## src/rtl/xgmii_pkg.sv

```systemverilog
// Shared XGMII control characters, receive FSM encoding and frame-length helpers
// used by the receive measurement block.
package xgmii_pkg;

  localparam logic [7:0] XGMII_IDLE  = 8'h07;
  localparam logic [7:0] XGMII_START = 8'hFB;
  localparam logic [7:0] XGMII_TERM  = 8'hFD;
  localparam logic [7:0] XGMII_ERROR = 8'hFE;

  localparam int NUM_LANES = 8;
  // Running byte count width; wide enough that saturation only matters past 0xFFFF.
  localparam int CNT_W     = 17;

  typedef enum logic {
    ST_IDLE  = 1'b0,
    ST_FRAME = 1'b1
  } rx_state_e;

  typedef struct packed {
    logic        vld;
    logic        err;
    logic [15:0] len;
  } frame_rpt_t;

  function automatic logic [CNT_W-1:0] sat_add(input logic [CNT_W-1:0] cnt,
                                               input logic [3:0]       inc);
    logic [CNT_W:0] s;
    s = {1'b0, cnt} + {{(CNT_W-3){1'b0}}, inc};
    return s[CNT_W] ? {CNT_W{1'b1}} : s[CNT_W-1:0];
  endfunction

  // The count includes the 7 preamble/SFD bytes after Start; strip them and clamp.
  function automatic logic [15:0] sat_len(input logic [CNT_W-1:0] cnt);
    logic [CNT_W-1:0] d;
    if (cnt < CNT_W'(7)) return 16'h0000;
    d = cnt - CNT_W'(7);
    if (d > CNT_W'(16'hFFFF)) return 16'hFFFF;
    return d[15:0];
  endfunction

endpackage

```

## src/rtl/xgmii_term_find.sv

```systemverilog
// Locates the lowest-numbered lane carrying a Terminate control character.
module xgmii_term_find
  import xgmii_pkg::*;
(
  input  logic [63:0] rxd_i,
  input  logic [7:0]  rxc_i,
  output logic        found_o,
  output logic [2:0]  lane_o
);

  logic [NUM_LANES-1:0] hit;

  for (genvar k = 0; k < NUM_LANES; k++) begin : g_lane
    assign hit[k] = rxc_i[k] && (rxd_i[8*k +: 8] == XGMII_TERM);
  end

  always_comb begin
    found_o = |hit;
    lane_o  = 3'd0;
    for (int k = NUM_LANES-1; k >= 0; k--) begin
      if (hit[k]) lane_o = 3'(k);
    end
  end

endmodule

```

## src/rtl/xgmii_rx_measure.sv

```systemverilog
// XGMII receive frame delimiter and statistics: per-frame length/error report,
// cumulative counters and per-window frame/byte rates.
module xgmii_rx_measure
  import xgmii_pkg::*;
#(
  parameter int CLK_PER_SEC = 156250000,
  parameter int MIN_LEN     = 64,
  parameter int MAX_LEN     = 1518
) (
  input  logic        sys_clk,
  input  logic        sys_rst,
  input  logic [63:0] xgmii_rxd,
  input  logic [7:0]  xgmii_rxc,
  output logic        frame_valid,
  output logic [15:0] frame_len,
  output logic        frame_err,
  output logic [31:0] rx_frames,
  output logic [47:0] rx_bytes,
  output logic [31:0] rx_errors,
  output logic [31:0] rx_pps,
  output logic [31:0] rx_throughput
);

  localparam int             WIN_W    = (CLK_PER_SEC > 1) ? $clog2(CLK_PER_SEC) : 1;
  localparam logic [WIN_W-1:0] WIN_LAST = WIN_W'(CLK_PER_SEC - 1);

  // ---------------------------------------------------------------- decode
  logic                 term_found;
  logic [2:0]           term_lane;
  logic [NUM_LANES-1:0] err_hit;
  logic [7:0]           below_m;
  logic                 start0, start4, abort;
  logic [CNT_W-1:0]     start_cnt;

  xgmii_term_find u_term (
    .rxd_i   (xgmii_rxd),
    .rxc_i   (xgmii_rxc),
    .found_o (term_found),
    .lane_o  (term_lane)
  );

  for (genvar k = 0; k < NUM_LANES; k++) begin : g_err
    assign err_hit[k] = xgmii_rxc[k] && (xgmii_rxd[8*k +: 8] == XGMII_ERROR);
  end

  assign start0    = xgmii_rxc[0] && (xgmii_rxd[7:0]   == XGMII_START);
  assign start4    = xgmii_rxc[4] && (xgmii_rxd[39:32] == XGMII_START);
  assign start_cnt = start0 ? CNT_W'(7) : CNT_W'(3);
  assign below_m   = (8'h01 << term_lane) - 8'h01;
  // A lane-4 Start only preempts the open frame if no Terminate precedes it.
  assign abort     = start0 || (start4 && !(term_found && (term_lane < 3'd4)));

  // ---------------------------------------------------------------- frame FSM
  rx_state_e        state_q, state_d;
  logic [CNT_W-1:0] cnt_q, cnt_d;
  logic             ferr_q, ferr_d;
  frame_rpt_t       rpt_q, rpt_d;
  logic             close, close_err;
  logic [CNT_W-1:0] close_cnt;
  logic [15:0]      close_len;

  always_comb begin
    state_d   = state_q;
    cnt_d     = cnt_q;
    ferr_d    = ferr_q;
    close     = 1'b0;
    close_cnt = cnt_q;
    close_err = 1'b0;
    case (state_q)
      ST_IDLE: begin
        if (start0 && term_found && (term_lane != 3'd0)) begin
          close     = 1'b1;
          close_cnt = {{(CNT_W-3){1'b0}}, term_lane} - CNT_W'(1);
          close_err = |(xgmii_rxc & below_m & 8'hFE);
        end else if (start0 || start4) begin
          state_d = ST_FRAME;
          cnt_d   = start_cnt;
          ferr_d  = 1'b0;
        end
      end
      ST_FRAME: begin
        if (abort) begin
          close     = 1'b1;
          close_err = 1'b1;
          cnt_d     = start_cnt;
          ferr_d    = 1'b0;
        end else if (term_found) begin
          close     = 1'b1;
          close_cnt = sat_add(cnt_q, {1'b0, term_lane});
          close_err = ferr_q || (|err_hit) || (|(xgmii_rxc & below_m));
          state_d   = ST_IDLE;
        end else if (xgmii_rxc == 8'h00) begin
          cnt_d = sat_add(cnt_q, 4'd8);
        end else begin
          ferr_d = 1'b1;
        end
      end
    endcase

    close_len = sat_len(close_cnt);
    rpt_d.vld = close;
    rpt_d.len = close ? close_len : rpt_q.len;
    rpt_d.err = close ? (close_err || (close_len < 16'(MIN_LEN)) || (close_len > 16'(MAX_LEN)))
                      : rpt_q.err;
  end

  always_ff @(posedge sys_clk or negedge sys_rst) begin
    if (!sys_rst) begin
      state_q <= ST_IDLE;
      cnt_q   <= '0;
      ferr_q  <= 1'b0;
      rpt_q   <= '0;
    end else begin
      state_q <= state_d;
      cnt_q   <= cnt_d;
      ferr_q  <= ferr_d;
      rpt_q   <= rpt_d;
    end
  end

  assign frame_valid = rpt_q.vld;
  assign frame_len   = rpt_q.len;
  assign frame_err   = rpt_q.err;

  // ---------------------------------------------------------------- statistics
  logic             good;
  logic [31:0]      frames_q, errors_q, pps_q, thr_q;
  logic [47:0]      bytes_q;
  logic [31:0]      acc_frames_q, acc_frames_d, acc_bytes_q, acc_bytes_d;
  logic [WIN_W-1:0] win_q;

  assign good         = rpt_q.vld && !rpt_q.err;
  // The window accumulators already include a frame reported on the terminal cycle.
  assign acc_frames_d = acc_frames_q + {31'b0, good};
  assign acc_bytes_d  = acc_bytes_q + (good ? {16'b0, rpt_q.len} : 32'b0);

  always_ff @(posedge sys_clk or negedge sys_rst) begin
    if (!sys_rst) begin
      frames_q     <= '0;
      bytes_q      <= '0;
      errors_q     <= '0;
      acc_frames_q <= '0;
      acc_bytes_q  <= '0;
      pps_q        <= '0;
      thr_q        <= '0;
      win_q        <= '0;
    end else begin
      if (rpt_q.vld) begin
        if (rpt_q.err) begin
          errors_q <= errors_q + 32'd1;
        end else begin
          frames_q <= frames_q + 32'd1;
          bytes_q  <= bytes_q + {32'b0, rpt_q.len};
        end
      end
      if (win_q == WIN_LAST) begin
        win_q        <= '0;
        pps_q        <= acc_frames_d;
        thr_q        <= acc_bytes_d;
        acc_frames_q <= '0;
        acc_bytes_q  <= '0;
      end else begin
        win_q        <= win_q + WIN_W'(1);
        acc_frames_q <= acc_frames_d;
        acc_bytes_q  <= acc_bytes_d;
      end
    end
  end

  assign rx_frames     = frames_q;
  assign rx_bytes      = bytes_q;
  assign rx_errors     = errors_q;
  assign rx_pps        = pps_q;
  assign rx_throughput = thr_q;

endmodule

```

## config.mk

```make
export PLATFORM = asap7
export DESIGN_NAME = xgmii_rx_measure
export DESIGN_NICKNAME = d
export VERILOG_FILES = /design/src/rtl/xgmii_pkg.sv /design/src/rtl/xgmii_term_find.sv /design/src/rtl/xgmii_rx_measure.sv
export SDC_FILE = /design/constraint.sdc
export NUM_CORES = 1
export LEC_CHECK = 0
export BUFFER_PORTS_ARGS = -buffer_cell BUFx4_ASAP7_75t_R
export CORE_MARGIN = 1.2
export CORE_UTILIZATION = 59
export CORNER = TC
export CTS_CLUSTER_DIAMETER = 30
export CTS_CLUSTER_SIZE = 20
export DETAILED_ROUTE_END_ITERATION = 8
export PLACE_DENSITY_LB_ADDON = 0.12
export REMOVE_ABC_BUFFERS = 1
export SLEW_MARGIN = 20
export SYNTH_ARGS = -nofsm -noshare
export SYNTH_HDL_FRONTEND = slang
export SYNTH_SLANG_ARGS = --single-unit
```

## constraint.sdc

```tcl
# times in ps, capacitances in fF
create_clock -name sys_clk -period 1190 [get_ports sys_clk]
set_input_delay 0 -clock sys_clk [delete_from_list [all_inputs] [get_ports sys_clk]]
set_output_delay 0 -clock sys_clk [all_outputs]
set_load 1 [all_outputs]
```

## asap7_excerpts/config.mk

```make
# From asap7/config.mk (excerpt)
# The design's config.mk overrides what is set with ?=.
export DONT_USE_CELLS          = *x1p*_ASAP7* *xp*_ASAP7*
export DONT_USE_CELLS          += SDF* ICG*
export IO_PLACER_H             ?= M4
export IO_PLACER_V             ?= M5
export MIN_ROUTING_LAYER       ?= M2
export MIN_CLK_ROUTING_LAYER   ?= M4
export MAX_ROUTING_LAYER       ?= M7
```

## asap7_excerpts/tech.lef

```lef
# From asap7/lef/asap7_tech_1x_201209.lef (excerpt)
LAYER M2
  TYPE ROUTING ;
  DIRECTION HORIZONTAL ;
  WIDTH 0.018 ;
  PITCH 0.045 0.036 ;
END M2
LAYER M3
  TYPE ROUTING ;
  DIRECTION VERTICAL ;
  PITCH 0.036 ;
  WIDTH 0.018 ;
END M3
LAYER M4
  TYPE ROUTING ;
  DIRECTION HORIZONTAL ;
  PITCH 0.048 ;
  WIDTH 0.024 ;
END M4
LAYER M5
  TYPE ROUTING ;
  DIRECTION VERTICAL ;
  PITCH 0.048 ;
  WIDTH 0.024 ;
END M5
LAYER M6
  TYPE ROUTING ;
  DIRECTION HORIZONTAL ;
  PITCH 0.064 ;
  WIDTH 0.032 ;
END M6
LAYER M7
  TYPE ROUTING ;
  DIRECTION VERTICAL ;
  PITCH 0.064 ;
  WIDTH 0.032 ;
  TYPE ROUTING ;
  DIRECTION VERTICAL ;
END M7
# From asap7/lef/asap7sc7p5t_28_R_1x_220121a.lef (excerpt)
SITE asap7sc7p5t
  CLASS CORE ;
  SIZE 0.054 BY 0.270 ;
END asap7sc7p5t
```

## asap7_excerpts/setRC.tcl

```tcl
# From asap7/setRC.tcl (excerpt)
# Resistance in kohm and capacitance in fF, per um of wire. Final timing uses extracted values instead.
set_layer_rc -layer M2 -resistance 4.62311E-02 -capacitance 1.84542E-01
set_layer_rc -layer M3 -resistance 3.63251E-02 -capacitance 1.53955E-01
set_layer_rc -layer M4 -resistance 2.03083E-02 -capacitance 1.89434E-01
set_layer_rc -layer M5 -resistance 1.93005E-02 -capacitance 1.71593E-01
set_layer_rc -layer M6 -resistance 1.18619E-02 -capacitance 1.76146E-01
set_layer_rc -layer M7 -resistance 1.25311E-02 -capacitance 1.47030E-01
set_wire_rc -signal -resistance 3.23151E-02 -capacitance 1.73323E-01
set_wire_rc -clock -resistance 5.13971E-02 -capacitance 1.44549E-01
```

## asap7_excerpts/cells.lib

```liberty
/* An excerpt, not the whole library; the values are those that the flow read. It holds, for a
   selection of cell families, the type with the most total area after synthesis of run 1. Some
   cells of the worst setup path after layout of run 1 are included. Some of that path's arcs have
   their delay table, in full. Where several tables fit an arc's edges, the slowest sets its delay;
   tables that set no delay on this path are left out. All files have the units and conditions of
   the first. Other cells, attributes and tables are omitted. */
/* asap7/lib/NLDM/asap7sc7p5t_INVBUF_RVT_TT_nldm_220122.lib.gz */
library (asap7sc7p5t_INVBUF_RVT_TT_nldm_211120) {
  delay_model : table_lookup;
  capacitive_load_unit (1,ff);
  leakage_power_unit : "1pW";
  time_unit : "1ps";
  voltage_unit : "1V";
  input_threshold_pct_fall : 50;
  input_threshold_pct_rise : 50;
  nom_temperature : 25;
  nom_voltage : 0.7;
  output_threshold_pct_fall : 50;
  output_threshold_pct_rise : 50;
  slew_lower_threshold_pct_fall : 10;
  slew_lower_threshold_pct_rise : 10;
  slew_upper_threshold_pct_fall : 90;
  slew_upper_threshold_pct_rise : 90;
  operating_conditions (PVT_0P7V_25C) {
    process : 1;
    temperature : 25;
    voltage : 0.7;
  }
  cell (INVx1_ASAP7_75t_R) {
    area : 0.04374;
    leakage_power () {
      value : 51.1588;
    }
    pin (Y) {
      direction : output;
      function : "!A";
    }
    pin (A) {
      direction : input;
      capacitance : 0.619928;
    }
  }
}
/* asap7/lib/NLDM/asap7sc7p5t_OA_RVT_TT_nldm_211120.lib.gz */
library (asap7sc7p5t_OA_RVT_TT_nldm_211120) {
  lu_table_template (delay_template_7x7_x1) {
    variable_1 : input_net_transition;
    variable_2 : total_output_net_capacitance;
  }
  cell (OA22x2_ASAP7_75t_R) {
    area : 0.1458;
    pin (Y) {
      direction : output;
      function : "(A1 * B1) + (A1 * B2) + (A2 * B1) + (A2 * B2)";
      timing () {
        related_pin : "A2";
        timing_sense : positive_unate;
        timing_type : combinational;
        when : "(!A1 * B1 * !B2)";
        cell_fall (delay_template_7x7_x1) {
          index_1 ("5, 10, 20, 40, 80, 160, 320");
          index_2 ("1.44, 2.88, 5.76, 11.52, 23.04, 46.08, 92.16");
          values ( \
            "24.7057, 28.3546, 34.2931, 44.5456, 63.6629, 101.173, 175.956", \
            "26.0305, 29.6791, 35.6188, 45.8705, 64.9991, 102.511, 177.298", \
            "29.2246, 32.8617, 38.8268, 49.0919, 68.2091, 105.701, 180.455", \
            "35.2865, 38.9558, 44.9234, 55.2082, 74.3536, 111.87, 186.674", \
            "44.3529, 48.2427, 54.4526, 64.9826, 84.2434, 121.757, 196.561", \
            "56.8215, 61.106, 67.6718, 78.4325, 97.8462, 135.603, 210.404", \
            "73.8332, 78.6602, 85.8409, 97.1309, 116.683, 154.306, 229.383" \
          );
        }
      }
    }
    pin (A1) {
      direction : input;
      capacitance : 0.547235;
    }
    pin (A2) {
      direction : input;
      capacitance : 0.585863;
    }
    pin (B1) {
      direction : input;
      capacitance : 0.500152;
    }
    pin (B2) {
      direction : input;
      capacitance : 0.554659;
    }
  }
}
/* asap7/lib/NLDM/asap7sc7p5t_SEQ_RVT_TT_nldm_220123.lib */
library (asap7sc7p5t_SEQ_RVT_TT_nldm_220123) {
  cell (DFFASRHQNx1_ASAP7_75t_R) {
    area : 0.37908;
    leakage_power () {
      value : 288.555;
    }
    pin (QN) {
      direction : output;
      function : "IQN";
    }
    pin (CLK) {
      direction : input;
      capacitance : 0.462899;
    }
    pin (D) {
      direction : input;
      capacitance : 0.561679;
    }
    pin (RESETN) {
      direction : input;
      capacitance : 0.73979;
    }
    pin (SETN) {
      direction : input;
      capacitance : 1.07945;
    }
    ff (IQN,IQNN) {
      clear : "!SETN";
      clocked_on : "CLK";
      next_state : "!D";
      preset : "!RESETN";
    }
  }
}
/* asap7/lib/NLDM/asap7sc7p5t_SIMPLE_RVT_TT_nldm_211120.lib.gz */
library (asap7sc7p5t_SIMPLE_RVT_TT_nldm_211120) {
  lu_table_template (delay_template_7x7_x1) {
    variable_1 : input_net_transition;
    variable_2 : total_output_net_capacitance;
  }
  cell (AND2x2_ASAP7_75t_R) {
    area : 0.08748;
    leakage_power () {
      value : 149.786;
    }
    pin (Y) {
      direction : output;
      function : "(A * B)";
    }
    pin (A) {
      direction : input;
      capacitance : 0.483326;
    }
    pin (B) {
      direction : input;
      capacitance : 0.526322;
    }
  }
  cell (OR3x1_ASAP7_75t_R) {
    area : 0.08748;
    pin (Y) {
      direction : output;
      function : "(A) + (B) + (C)";
      timing () {
        related_pin : "B";
        timing_sense : positive_unate;
        timing_type : combinational;
        cell_fall (delay_template_7x7_x1) {
          index_1 ("5, 10, 20, 40, 80, 160, 320");
          index_2 ("0.72, 1.44, 2.88, 5.76, 11.52, 23.04, 46.08");
          values ( \
            "27.4302, 31.0292, 36.947, 47.2419, 66.3424, 103.807, 178.462", \
            "28.5706, 32.1562, 38.094, 48.3869, 67.5059, 104.964, 179.622", \
            "30.9661, 34.5532, 40.4876, 50.7821, 69.9154, 107.366, 182.025", \
            "35.4464, 39.0772, 45.0603, 55.3883, 74.5117, 111.955, 186.613", \
            "42.1911, 46.0072, 52.2006, 62.8343, 82.1971, 119.682, 194.327", \
            "52.2049, 56.285, 62.7755, 73.5906, 93.0974, 131.046, 205.641", \
            "67.7803, 72.1708, 79.2073, 90.3937, 110.074, 147.822, 223.104" \
          );
        }
      }
    }
    pin (A) {
      direction : input;
      capacitance : 0.591509;
    }
    pin (B) {
      direction : input;
      capacitance : 0.553062;
    }
    pin (C) {
      direction : input;
      capacitance : 0.553348;
    }
  }
  cell (XNOR2x2_ASAP7_75t_R) {
    area : 0.16038;
    leakage_power () {
      value : 236.537;
    }
    pin (Y) {
      direction : output;
      function : "(A * B) + (!A * !B)";
    }
    pin (A) {
      direction : input;
      capacitance : 0.972655;
    }
    pin (B) {
      direction : input;
      capacitance : 0.940348;
    }
  }
}
```

## Word-level counts from Yosys, hierarchy flattened

Cells that the tools add are included.

- Add/sub/neg operators: 11
- $lt $le $gt $ge: 5
- Eq/ne operators: 24
- Shift-type cells: 1
- Mux-type cells: 51
- Bitwise logic cells: 3
- Reductions and logical operators: 41

Operators with widths:

| kind | number |
|---|---|
| 2-to-1 mux 17 bit | 10 |
| equality test 8 bit (second input constant) | 18 |
| 2-to-1 mux 16 bit | 5 |
| case mux 17 bit (2 select lines) | 2 |
| adder 32 x 1 -> 32 bit (second input constant) | 2 |
| 2-to-1 mux 32 bit | 2 |
| adder 48 x 16 -> 48 bit | 1 |
| adder 32 x 1 -> 32 bit | 1 |
| adder 32 x 16 -> 32 bit | 1 |
| adder 28 x 1 -> 28 bit (second input constant) | 1 |
| equality test 28 bit (second input constant) | 1 |
| 2-to-1 mux 28 bit | 1 |
| 2-to-1 mux 3 bit | 9 |
| OR reduction 8 bit | 3 |
| logical AND 1 bit | 23 |
| adder 17 x 3 -> 18 bit | 1 |
| adder 17 x 4 -> 18 bit (second input constant) | 1 |
| 2-to-1 mux 1 bit | 18 |
| greater-than comparator 17 x 16 -> 1 bit (second input constant) | 1 |
| < comparator 17 x 3 -> 1 bit (second input constant) | 1 |
| subtractor 17 x 3 -> 17 bit (second input constant) | 1 |
| greater-than comparator 16 x 11 -> 1 bit (second input constant) | 1 |
| < comparator 16 x 7 -> 1 bit (second input constant) | 1 |
| AND 8 bit | 1 |
| 16 further kinds | 30 |

- Bits in registers: 305
- Output and inout bits: 194
- Logic and storage cells: 150

## Logic depth before layout (Yosys ltp)

Gate-level depths: netlist of run 1.

- Depth after elaboration: 26
- Mapped depth: 29

## Cells and area by module

A second synthesis of run 1 with hierarchy kept.

- Cell total of the unflattened synthesis: 1836
- Area, all modules: 262.688 um2

Modules (own cells, without submodules):

| module | instances | cells an instance | area an instance (um2) | sequential area each (um2) |
|---|---|---|---|---|
| xgmii_rx_measure | 1 | 1781 | 257.818 | 115.240 |
| xgmii_term_find | 1 | 55 | 4.870 | 0.000 |

## Worst setup path before layout of run 1

OpenSTA, ideal clock, no wires.

- Path type: register to register
- Start: register rpt_q (netlist bit frame_err)
- End: register thr_q[31], in the netlist rx_throughput[31]
- Arrival time: 889.6 ps
- Slack: 291.9 ps
- Cell stages (with the launch flop): 30
- Buffers on the path: 4
- Clock period less this slack: 898.1 ps
- Cells stage by stage: DFFASRHQNx1 BUFx3 INVx1 BUFx2 BUFx2 OR3x1 OR2x2 BUFx2 MAJx2 OA22x2 OA22x2 FAx1 INVx1 FAx1 INVx1 FAx1 INVx1 OA33x2 OR3x1 AO221x1 AOI21x1 AOI22x1 OA33x2 AO21x1 OR5x1 OR2x2 OR5x1 NOR2x1 XNOR2x2 AO21x1

- Longest elaborated chain between the ends: 4

RTL lines:

| item | line | RTL |
|---|---|---|
| from (decl) | xgmii_rx_measure.sv:57 | `frame_rpt_t rpt_q, rpt_d;` |
| from (signal assigned) | xgmii_rx_measure.sv:117 | `rpt_q <= rpt_d;` |
| logical NOT 1 bit | xgmii_rx_measure.sv:132 | `assign good = rpt_q.vld && !rpt_q.err;` |
| logical AND 1 bit | xgmii_rx_measure.sv:132 |  |
| 2-to-1 mux 16 bit | xgmii_rx_measure.sv:135 | `assign acc_bytes_d = acc_bytes_q + (good ? {16'b0, rpt_q.len} : 32'b0);` |
| adder 32 x 16 -> 32 bit | xgmii_rx_measure.sv:135 |  |
| to (signal assigned) | xgmii_rx_measure.sv:159 | `thr_q <= acc_bytes_d;` |
| to (decl) | xgmii_rx_measure.sv:127 | `logic [31:0] frames_q, errors_q, pps_q, thr_q;` |

No other way between the ends.
A chain may end at the register's enable or synchronous reset.

## Worst setup path in the final report of run 1

Same ends and word-level chain as after synthesis.

## Use of the excerpt's cells after synthesis of run 1

Instances and area:

| cell type | number | area of all instances (um2) |
|---|---|---|
| DFFASRHQNx1 | 304 | 115.240 |
| XNOR2x2 | 119 | 19.085 |
| AND2x2 | 137 | 11.985 |
| INVx1 | 263 | 11.504 |
| OR3x1 | 105 | 9.185 |
| OA22x2 | 13 | 1.895 |
| other types (35) | 815 | 85.483 |
| total | 1756 | 254.377 |

## Slew, load and delay along the final worst setup path of run 1

With extracted wires. A load is pins plus wire; the timer also models wire resistance, so a delay can differ from the table's value at that load.

- Path type: register to register
- Launch clock arrival: 96.4 ps

Arcs:

| cell type | timing arc | edges | input wire delay (ps) | input slew (ps) | load capacitance (fF) | cell delay (ps) |
|---|---|---|---|---|---|---|
| DFFASRHQNx1 | CLK -> QN | rise -> rise | 0.0 | 23.5 | 6.34 | 87.4 |
| INVx1 | A -> Y | rise -> fall | 0.3 | 69.7 | 17.60 | 82.0 |
| OR3x1 | A -> Y | fall -> fall | 2.7 | 134.5 | 2.75 | 60.8 |
| OR2x2 | B -> Y | fall -> fall | 0.2 | 28.4 | 3.84 | 35.0 |
| MAJx2 | C -> Y | fall -> fall | 0.2 | 20.0 | 0.81 | 30.1 |
| OA22x2 | A2 -> Y | fall -> fall | 0.1 | 11.4 | 0.77 | 24.8 |
| OA22x2 | A2 -> Y | fall -> fall | 0.1 | 10.6 | 1.61 | 26.6 |
| FAx1 | CI -> CON | fall -> rise | 0.1 | 14.1 | 0.97 | 23.3 |
| INVx1 | A -> Y | rise -> fall | 0.1 | 39.7 | 1.59 | 18.4 |
| FAx1 | CI -> CON | fall -> rise | 0.1 | 20.5 | 0.71 | 23.1 |
| INVx1 | A -> Y | rise -> fall | 0.0 | 36.5 | 3.43 | 25.4 |
| FAx1 | CI -> CON | fall -> rise | 0.3 | 31.3 | 1.82 | 35.7 |
| [2 not listed] | - | - | - | - | - | - |
| OR3x1 | B -> Y | fall -> fall | 0.2 | 20.5 | 1.61 | 35.3 |
| AO221x1 | B1 -> Y | fall -> fall | 0.1 | 18.2 | 1.04 | 31.9 |
| AOI21x1 | A2 -> Y | fall -> rise | 0.1 | 14.7 | 2.26 | 18.9 |
| AOI22x1 | B2 -> Y | rise -> fall | 0.2 | 27.6 | 2.43 | 21.4 |
| OA33x2 | B1 -> Y | fall -> fall | 0.1 | 35.0 | 0.83 | 41.0 |
| AO21x1 | B -> Y | fall -> fall | 0.1 | 17.2 | 4.61 | 37.4 |
| OR5x1 | D -> Y | fall -> fall | 1.1 | 37.9 | 2.72 | 61.8 |
| OR2x2 | B -> Y | fall -> fall | 0.5 | 31.4 | 4.81 | 37.8 |
| OR5x1 | D -> Y | fall -> fall | 0.2 | 23.9 | 2.19 | 56.7 |
| NOR2x1 | B -> Y | fall -> rise | 0.2 | 27.7 | 1.11 | 15.7 |
| XNOR2x2 | B -> Y | rise -> fall | 0.1 | 18.8 | 1.48 | 38.0 |
| AO21x1 | A2 -> Y | fall -> fall | 0.1 | 12.1 | 0.80 | 21.3 |

- Arrival time: 1047.3 ps
- Data required time: 1281.0 ps
- Slack: 233.7 ps

==> impl_results.md, run 1 <==
- Die W: 23.2 um
- Placed Instances: 2419
- DRT antenna net count: 0
- Core region area: 424 um2
- Slew Limit Fails: 0
- Worst Path Required: 1281 ps
- Warnings, synthesis: 1
- Yosys reg bits: 304
- Register area share after synthesis: 45.3%
- Non-Filler Instances: 2457
- CP Launch Type: register
- Endpoint class of the critical path: register
- Sw Share: 38.4%
- Slowest cell delay on critical path: 87 ps
- Post-route cell area: 300 um2
- Rel. slew slack: 30.0%
- Share of power burned in registers: 38.1%
- Largest net degree at the start of global routing: 172
- Slowest cell on the critical path: DFFASRHQNx1
- Clock power share: 19.9%
- Register-to-register setup slack: 234 ps
- Vias: 17700
- Net Switching: 0.278 mW
- Port buffer count: 267
- Most frequent CP cell: INVx1
- Clk slew on worst S/H paths: 27 ps
- Slew @ Worst Pin: 224 ps
- FF-to-FF path depth: 25
- Vias in the first global route: 16200
- Wl on M2: 1840 um
- TritonCTS Buffers: 19
- Internal power: 0.446 mW
- Final number of setup-violating endpoints: 0
- Crit. Startpoint: frame_err
- Share of cells above drive strength 1: 33.6%
- FF-to-FF Start: frame_err
- Dominant synthesized flop cell: DFFASRHQNx1
- Setup TNS: 0 ps
- Setup crit end: rx_throughput[31]
- H-tree Lvls: 1
- Vias per cell: 7.20
- Initial drt markers: 565
- Total gr overflow: 0
- Post-layout power: 0.724 mW
- Post-layout util: 70.8%
- PwrDens: 2410 nW/um2
- DR DRC count: 0
- Drt wl/cell: 2.09 um
- Total Nets Final: 2386
- M3 WL post-DR: 2630 um
- Mapped Cells: 1756
- DRT Pass-1 Iters: 4
- CTS tree: built
- Std-Cell Rows: 76
- Commonest cells after routing, fill and taps aside: DFFASRHQNx1, TIEHIx1, BUFx4, INVx1, AND2x2
- Layout area overhead: 18.1%
- Worst Hold Class: input pin to async pin
- M4 WL: 535 um
- R2R Path End: rx_throughput[31]
- Worst Path Max Fanout: 24
- F_max: 1050 MHz
- LEAKAGE: 250 nW
- I/O pin cnt: 268
- Data arrival, critical path: 1047 ps
- WS Path Type: register to register
- Diode count: 0
- Clock skew: 8.59 ps
- Comb power frac: 42.0%
- Gr usage total: 11.3%
- Clock sink count: 304
- Status: completed
- WL final: 5130 um
- Count of final hold-check violations: 0
- Root Driver: BUFx4
- Cell variety after synth: 41
- Post-DP HPWL: 3910 um
- First-pass GRT wire length: 8170 um
- FFs w/ async S/R, synth: 100%
- Fin crit period: 956 ps
- Unrepaired setup endpoints after global routing: false
- Final critical-path share of the clock period: 80.4%
- Initial Util: 59.9%
- Clock latency at the later pin of the worst-skew pair: 98 ps
- Cell Area, Placed: 295 um2
- Clock Tree Buf Depth: 3
- Mean Syn Cell Area: 0.145 um2
- Placer Congestion: 0.582
- Max-cap violations: 0
- Post-synthesis cell area: 254 um2
- Worst vdd ir: 1.03 mV
- Die span in y: 23.2 um
- Die ar.: 537 um2
-- synthesized netlist by cell type (all sizes together), types with 16 or more instances --
cell type	count	area [um2]
OAI21	64	7.46
OR5	16	1.87
OR4	43	4.39
BUF	65	4.75
AND3	39	3.41
DFFASRHQN	304	115
XNOR2	120	19.3
NAND2	63	5.51
AO21	112	9.80
INV	263	11.5
OR2	49	4.29
XOR2	52	8.34
OR3	105	9.19
AND4	31	3.16
NOR2	100	8.75
OA21	58	5.92
AND2	137	12.0
-- power groups by stage --
stage          logic, mW  registers (mW)  clock network, mW
6_report           0.304           0.276              0.144
5_1_grt            0.318           0.279              0.154
4_1_cts            0.304           0.276              0.146
3_5_place_dp       0.302           0.281                  0
3_3_place_gp       0.299           0.280                  0
2_1_floorplan      0.234           0.272                  0
-- worst min path at each step --
stage                 start                 to  slack [ps]  cells after the start
2_1_floorplan       sys_rst     acc_bytes_q[0]         -21                      0
3_3_place_gp        sys_rst         rx_pps[14]          11                      1
3_5_place_dp        sys_rst         rx_pps[15]          12                      1
4_1_cts        xgmii_rxd[2]            state_q           2                      6
5_1_grt        xgmii_rxd[2]           cnt_q[2]           3                      6
6_report            sys_rst  rx_throughput[28]           3                      6
-- layer usage --
metal	vias up	track usage [%]	share of wire, %
M7	-	0	0
M6	0	0	0
M5	0	1.54	2.3
M4	150	3.07	10
M3	1085	24.0	51
M2	9901	26.7	36
M1	6566	-	-
-- critical path, delay by kind of cell, from the launching register on --
family	cells	cell delay, ps
AOI/OAI and AO/OA	9	263
xor gates and xnor gates	1	38
adders and majority gates	4	112
buffers and inverters	4	140
DFF	1	87
and+or+nand+nor	7	303
-- sequential cells by signal, summed over array words and instances, names as in the netlist, 28 cells and up --
| signal | flops |
|---|---|
| acc_frames_q | 32 |
| rx_pps | 32 |
| rx_frames | 32 |
| rx_throughput | 32 |
| win_q | 28 |
| rx_errors | 32 |
| rx_bytes | 48 |
| acc_bytes_q | 32 |
-- what timing repair did --
action | 4_1_cts | 5_1_grt
hold buffers | 17 | 0
hold endpoints to repair | 176 | 0
setup buffers | 0 | 0
-- logic make-up after synthesis --
family / count (synthesis) / synth area share (%)
buffers and inverters: 328 / 6.39
flip-flops: 304 / 45.3
adder cells (fa/ha/maj): 18 / 1.10
AND/OR/NAND/NOR: 600 / 21.6
AO/OA/AOI/OAI: 333 / 14.7
other: 1 / 0.0172
XOR/XNOR: 172 / 10.9
-- layout make-up --
class,count,area (um2)
well taps,152,4.43
clock buffers,19,3.11
fillers,2260,124
clock inverters,1,0.219
inverters,263,11.5
repair buffers,291,29.7
flip-flops and latches,304,115
tie cells,304,13.3
multi-input cells,1123,123
-- per-stage QoR --
step           worst slack, ps  hold WS, ps
6_report                   234         2.73
5_1_grt                    201         2.90
3_3_place_gp               260         11.1
3_5_place_dp               246         11.8
4_1_cts                    239         1.89
2_1_floorplan              302        -21.2
Note: power is estimated with default switching activity, not from simulation.
==> inputs of run 2 (changes only) <==
--- a/config.mk
+++ b/config.mk
@@ -7,7 +7,7 @@
 export LEC_CHECK = 0
 export BUFFER_PORTS_ARGS = -buffer_cell BUFx4_ASAP7_75t_R
 export CORE_MARGIN = 1.2
-export CORE_UTILIZATION = 59
+export CORE_UTILIZATION = 53
 export CORNER = TC
 export CTS_CLUSTER_DIAMETER = 30
 export CTS_CLUSTER_SIZE = 20
==> constraint.sdc (replaced) <==
# times in ps, capacitances in fF
create_clock -name sys_clk -period 795 [get_ports sys_clk]
set_input_delay 0 -clock sys_clk [delete_from_list [all_inputs] [get_ports sys_clk]]
set_output_delay 0 -clock sys_clk [all_outputs]
set_load 1 [all_outputs]
==> run 2 against run 1 <==
Net effect:
- power grew 63%
- largest cell class unchanged
- flip-flop and latch count stayed put
- critical path type unchanged
- largest power group unchanged
- register-to-register slack worse by 220 ps
- critical path depth is the same
- clock skew rose by 0.85 ps
- via count rose by 0.19%
- hold slack better by 2.6 ps
==> impl_results.md, run 2 (synthesis results as in run 1) <==
- Worst Path Required: 862 ps (-419 ps)
- H-tree Lvls: 1 (unchanged)
- Root Driver: BUFx8
- Crit. Startpoint: frame_err
- Clock Tree Buf Depth: 3 (unchanged)
- DRT Pass-1 Iters: 4 (unchanged)
- Clk slew on worst S/H paths: 17 ps (-10 ps)
- R2R Path End: acc_bytes_q[29]
- Delay-heaviest family, CP: simple AND/OR/NAND/NOR gates
- Std-Cell Rows: 80 (+5.3%)
- M3 WL post-DR: 2730 um (+3.8%)
- WS Path Type: register to register
- Non-Filler Instances: 2481 (+0.98%)
- Layout area overhead: 20.1%
- First-pass GRT wire length: 8320 um (+1.9%)
- Placed Instances: 2442 (+0.95%)
- Gr usage total: 10.5% (-0.78 points)
- Clock sink count: 304 (unchanged)
- WL final: 5300 um (+3.3%)
- Clock skew: 9.44 ps (+0.854 ps)
- Total gr overflow: 0 (unchanged)
- Share of cells above drive strength 1: 34.1% (+0.50 points)
- F_max: 1280 MHz (+23%)
- Fill cell count: 2491 (+10%)
- I/O pin cnt: 268 (unchanged)
- Largest net degree at the start of global routing: 129 (-25%)
- Total Nets Final: 2402 (+0.67%)
- Port buffer count: 267 (unchanged)
- Slew @ Worst Pin: 226 ps (+2.05 ps)
- Die W: 24.3 um (+4.9%)
- Slowest cell on the critical path: DFFASRHQNx1
- Worst vdd ir: 2.45 mV (+140%)
- LEAKAGE: 260 nW (+3.9%)
- Unrepaired setup endpoints after global routing: true
- Drt wl/cell: 2.14 um (+2.3%)
- Final critical-path share of the clock period: 98.1% (+18 points)
- DR DRC count: 0 (unchanged)
- Count of final hold-check violations: 0 (unchanged)
- Rel. slew slack: 29.4% (-0.64 points)
- Core region area: 471 um2 (+11%)
- Clock latency at the later pin of the worst-skew pair: 89 ps (-9 ps)
- Max reg flops: 48 (unchanged)
- FF-to-FF path depth: 25 (unchanged)
- M4 WL: 470 um (-12%)
- Slowest cell delay on critical path: 60 ps (-27 ps)
- WHS Path Cells: 4
- PwrDens: 3860 nW/um2 (+60%)
- CP bufs+invs: 4 (unchanged)
- Placer Congestion: 0.567 (-2.5%)
- TritonCTS Buffers: 19 (unchanged)
- Diode count: 0 (unchanged)
- Levels on crit path: 25 (unchanged)
- Worst Hold Class: input pin to register
- Endpoint class of the critical path: register
- Initial drt markers: 427 (-24%)
- Commonest cells after routing, fill and taps aside: DFFASRHQNx1, TIEHIx1, BUFx4, INVx1, AND2x2
- Initial Util: 54.0% (-6.0 points)
- Fin crit period: 780 ps (-176 ps)
- Final number of setup-violating endpoints: 0 (unchanged)
- Vias: 17700 (+0.19%)
- CTS tree: built
- Data arrival, critical path: 846 ps (-201 ps)
- Setup crit end: acc_bytes_q[29]
- Die ar.: 591 um2 (+10%)
- CP Launch Type: register
- Final hold slack: 5.34 ps (+2.61 ps)
- Most frequent CP cell: INVx1
- Vias in the first global route: 16200 (-0.093%)
- Slew Limit Fails: 0 (unchanged)
- Register-to-register setup slack: 15 ps (-219 ps)
- Vias per cell: 7.15 (-0.78%)
- Worst Path Max Fanout: 5 (-79%)
- Wl on M2: 1910 um (+3.9%)
- Max-cap violations: 0 (unchanged)
- Status: completed
- Die span in y: 24.3 um (+4.9%)
- Post-DP HPWL: 4020 um (+2.7%)
- DRT antenna net count: 0 (unchanged)
- FF-to-FF Start: frame_err
## run 2: cell types whose count changed in the layout (fill, tap and decap cells not counted)
cell | previous run | this run
AO21x1 | 112 | 111
AO21x2 | 0 | 1
BUFx16f | 0 | 16
BUFx2 | 16 | 8
BUFx24 | 1 | 3
BUFx3 | 5 | 26
BUFx4 | 269 | 266
BUFx6f | 0 | 1
BUFx8 | 18 | 5
## run 2: worst min-delay path by stage
stage                        from  slack, ps        endpoint
CTS                 xgmii_rxd[35]          1         state_q
floorplan                 sys_rst        -21  acc_bytes_q[0]
detailed placement        sys_rst         27    rx_bytes[47]
finish               xgmii_rxc[7]          5       cnt_q[10]
global route        xgmii_rxd[35]          2         state_q
global placement          sys_rst         26    rx_bytes[47]
## run 2: power by group
group	internal, mW	switching, mW	leakage, nW
registers	0.340	0.0705	44.6
logic	0.257	0.207	206
clock network	0.153	0.153	9.23
total	0.750	0.430	260
## run 2: final cells by class
class                   instances  area, um2  share of cell area (%)
multi-input cells            1123        123                    40.2
clock buffers                  19       5.66                    1.85
repair buffers                307       32.0                    10.5
flip-flops and latches        304        115                    37.7
clock inverters                 1      0.219                  0.0716
inverters                     263       11.5                    3.77
well taps                     160       4.67                    1.53
tie cells                     304       13.3                    4.35
## run 2: metal layers
metal  GRT usage (%)  vias up  share of wire, %
M7                 0        -                 0
M2              24.6     9915                36
M1                 -     6598                 -
M6                 0        0                 0
M3              22.4     1022                52
M5              2.07        0               3.4
M4              2.38      200               8.9
## run 2: tightest hold or removal path, stage by stage
cell and delay [ps]:
BUFx4 20, OR3x1 15, NOR2x1 33, AO32x1 37
## run 2: what timing repair did
| item | in CTS | in global routing |
|---|---|---|
| hold buffers | 7 | 2 |
| setup buffers | 0 | 7 |
| setup endpoints to repair | 0 | 10 |
| hold endpoints to repair | 117 | 53 |
## run 2: through the flow
| step | cell area (um2) | TNS, ps | utilization [%] | setup WS (ps) | power [mW] |
|---|---|---|---|---|---|
| floorplan | 263 | -1152 | - | -93.4 | 0.758 |
| global placement | 297 | 0 | 63.0 | 15.3 | 0.873 |
| detailed placement | 297 | 0 | 63.0 | 10.4 | 0.877 |
| CTS | 303 | 0 | 64.4 | 2.13 | 1.18 |
| global route | 305 | -38.9 | 64.8 | -8.52 | 1.22 |
| finish | 305 | 0 | 64.8 | 15.0 | 1.18 |
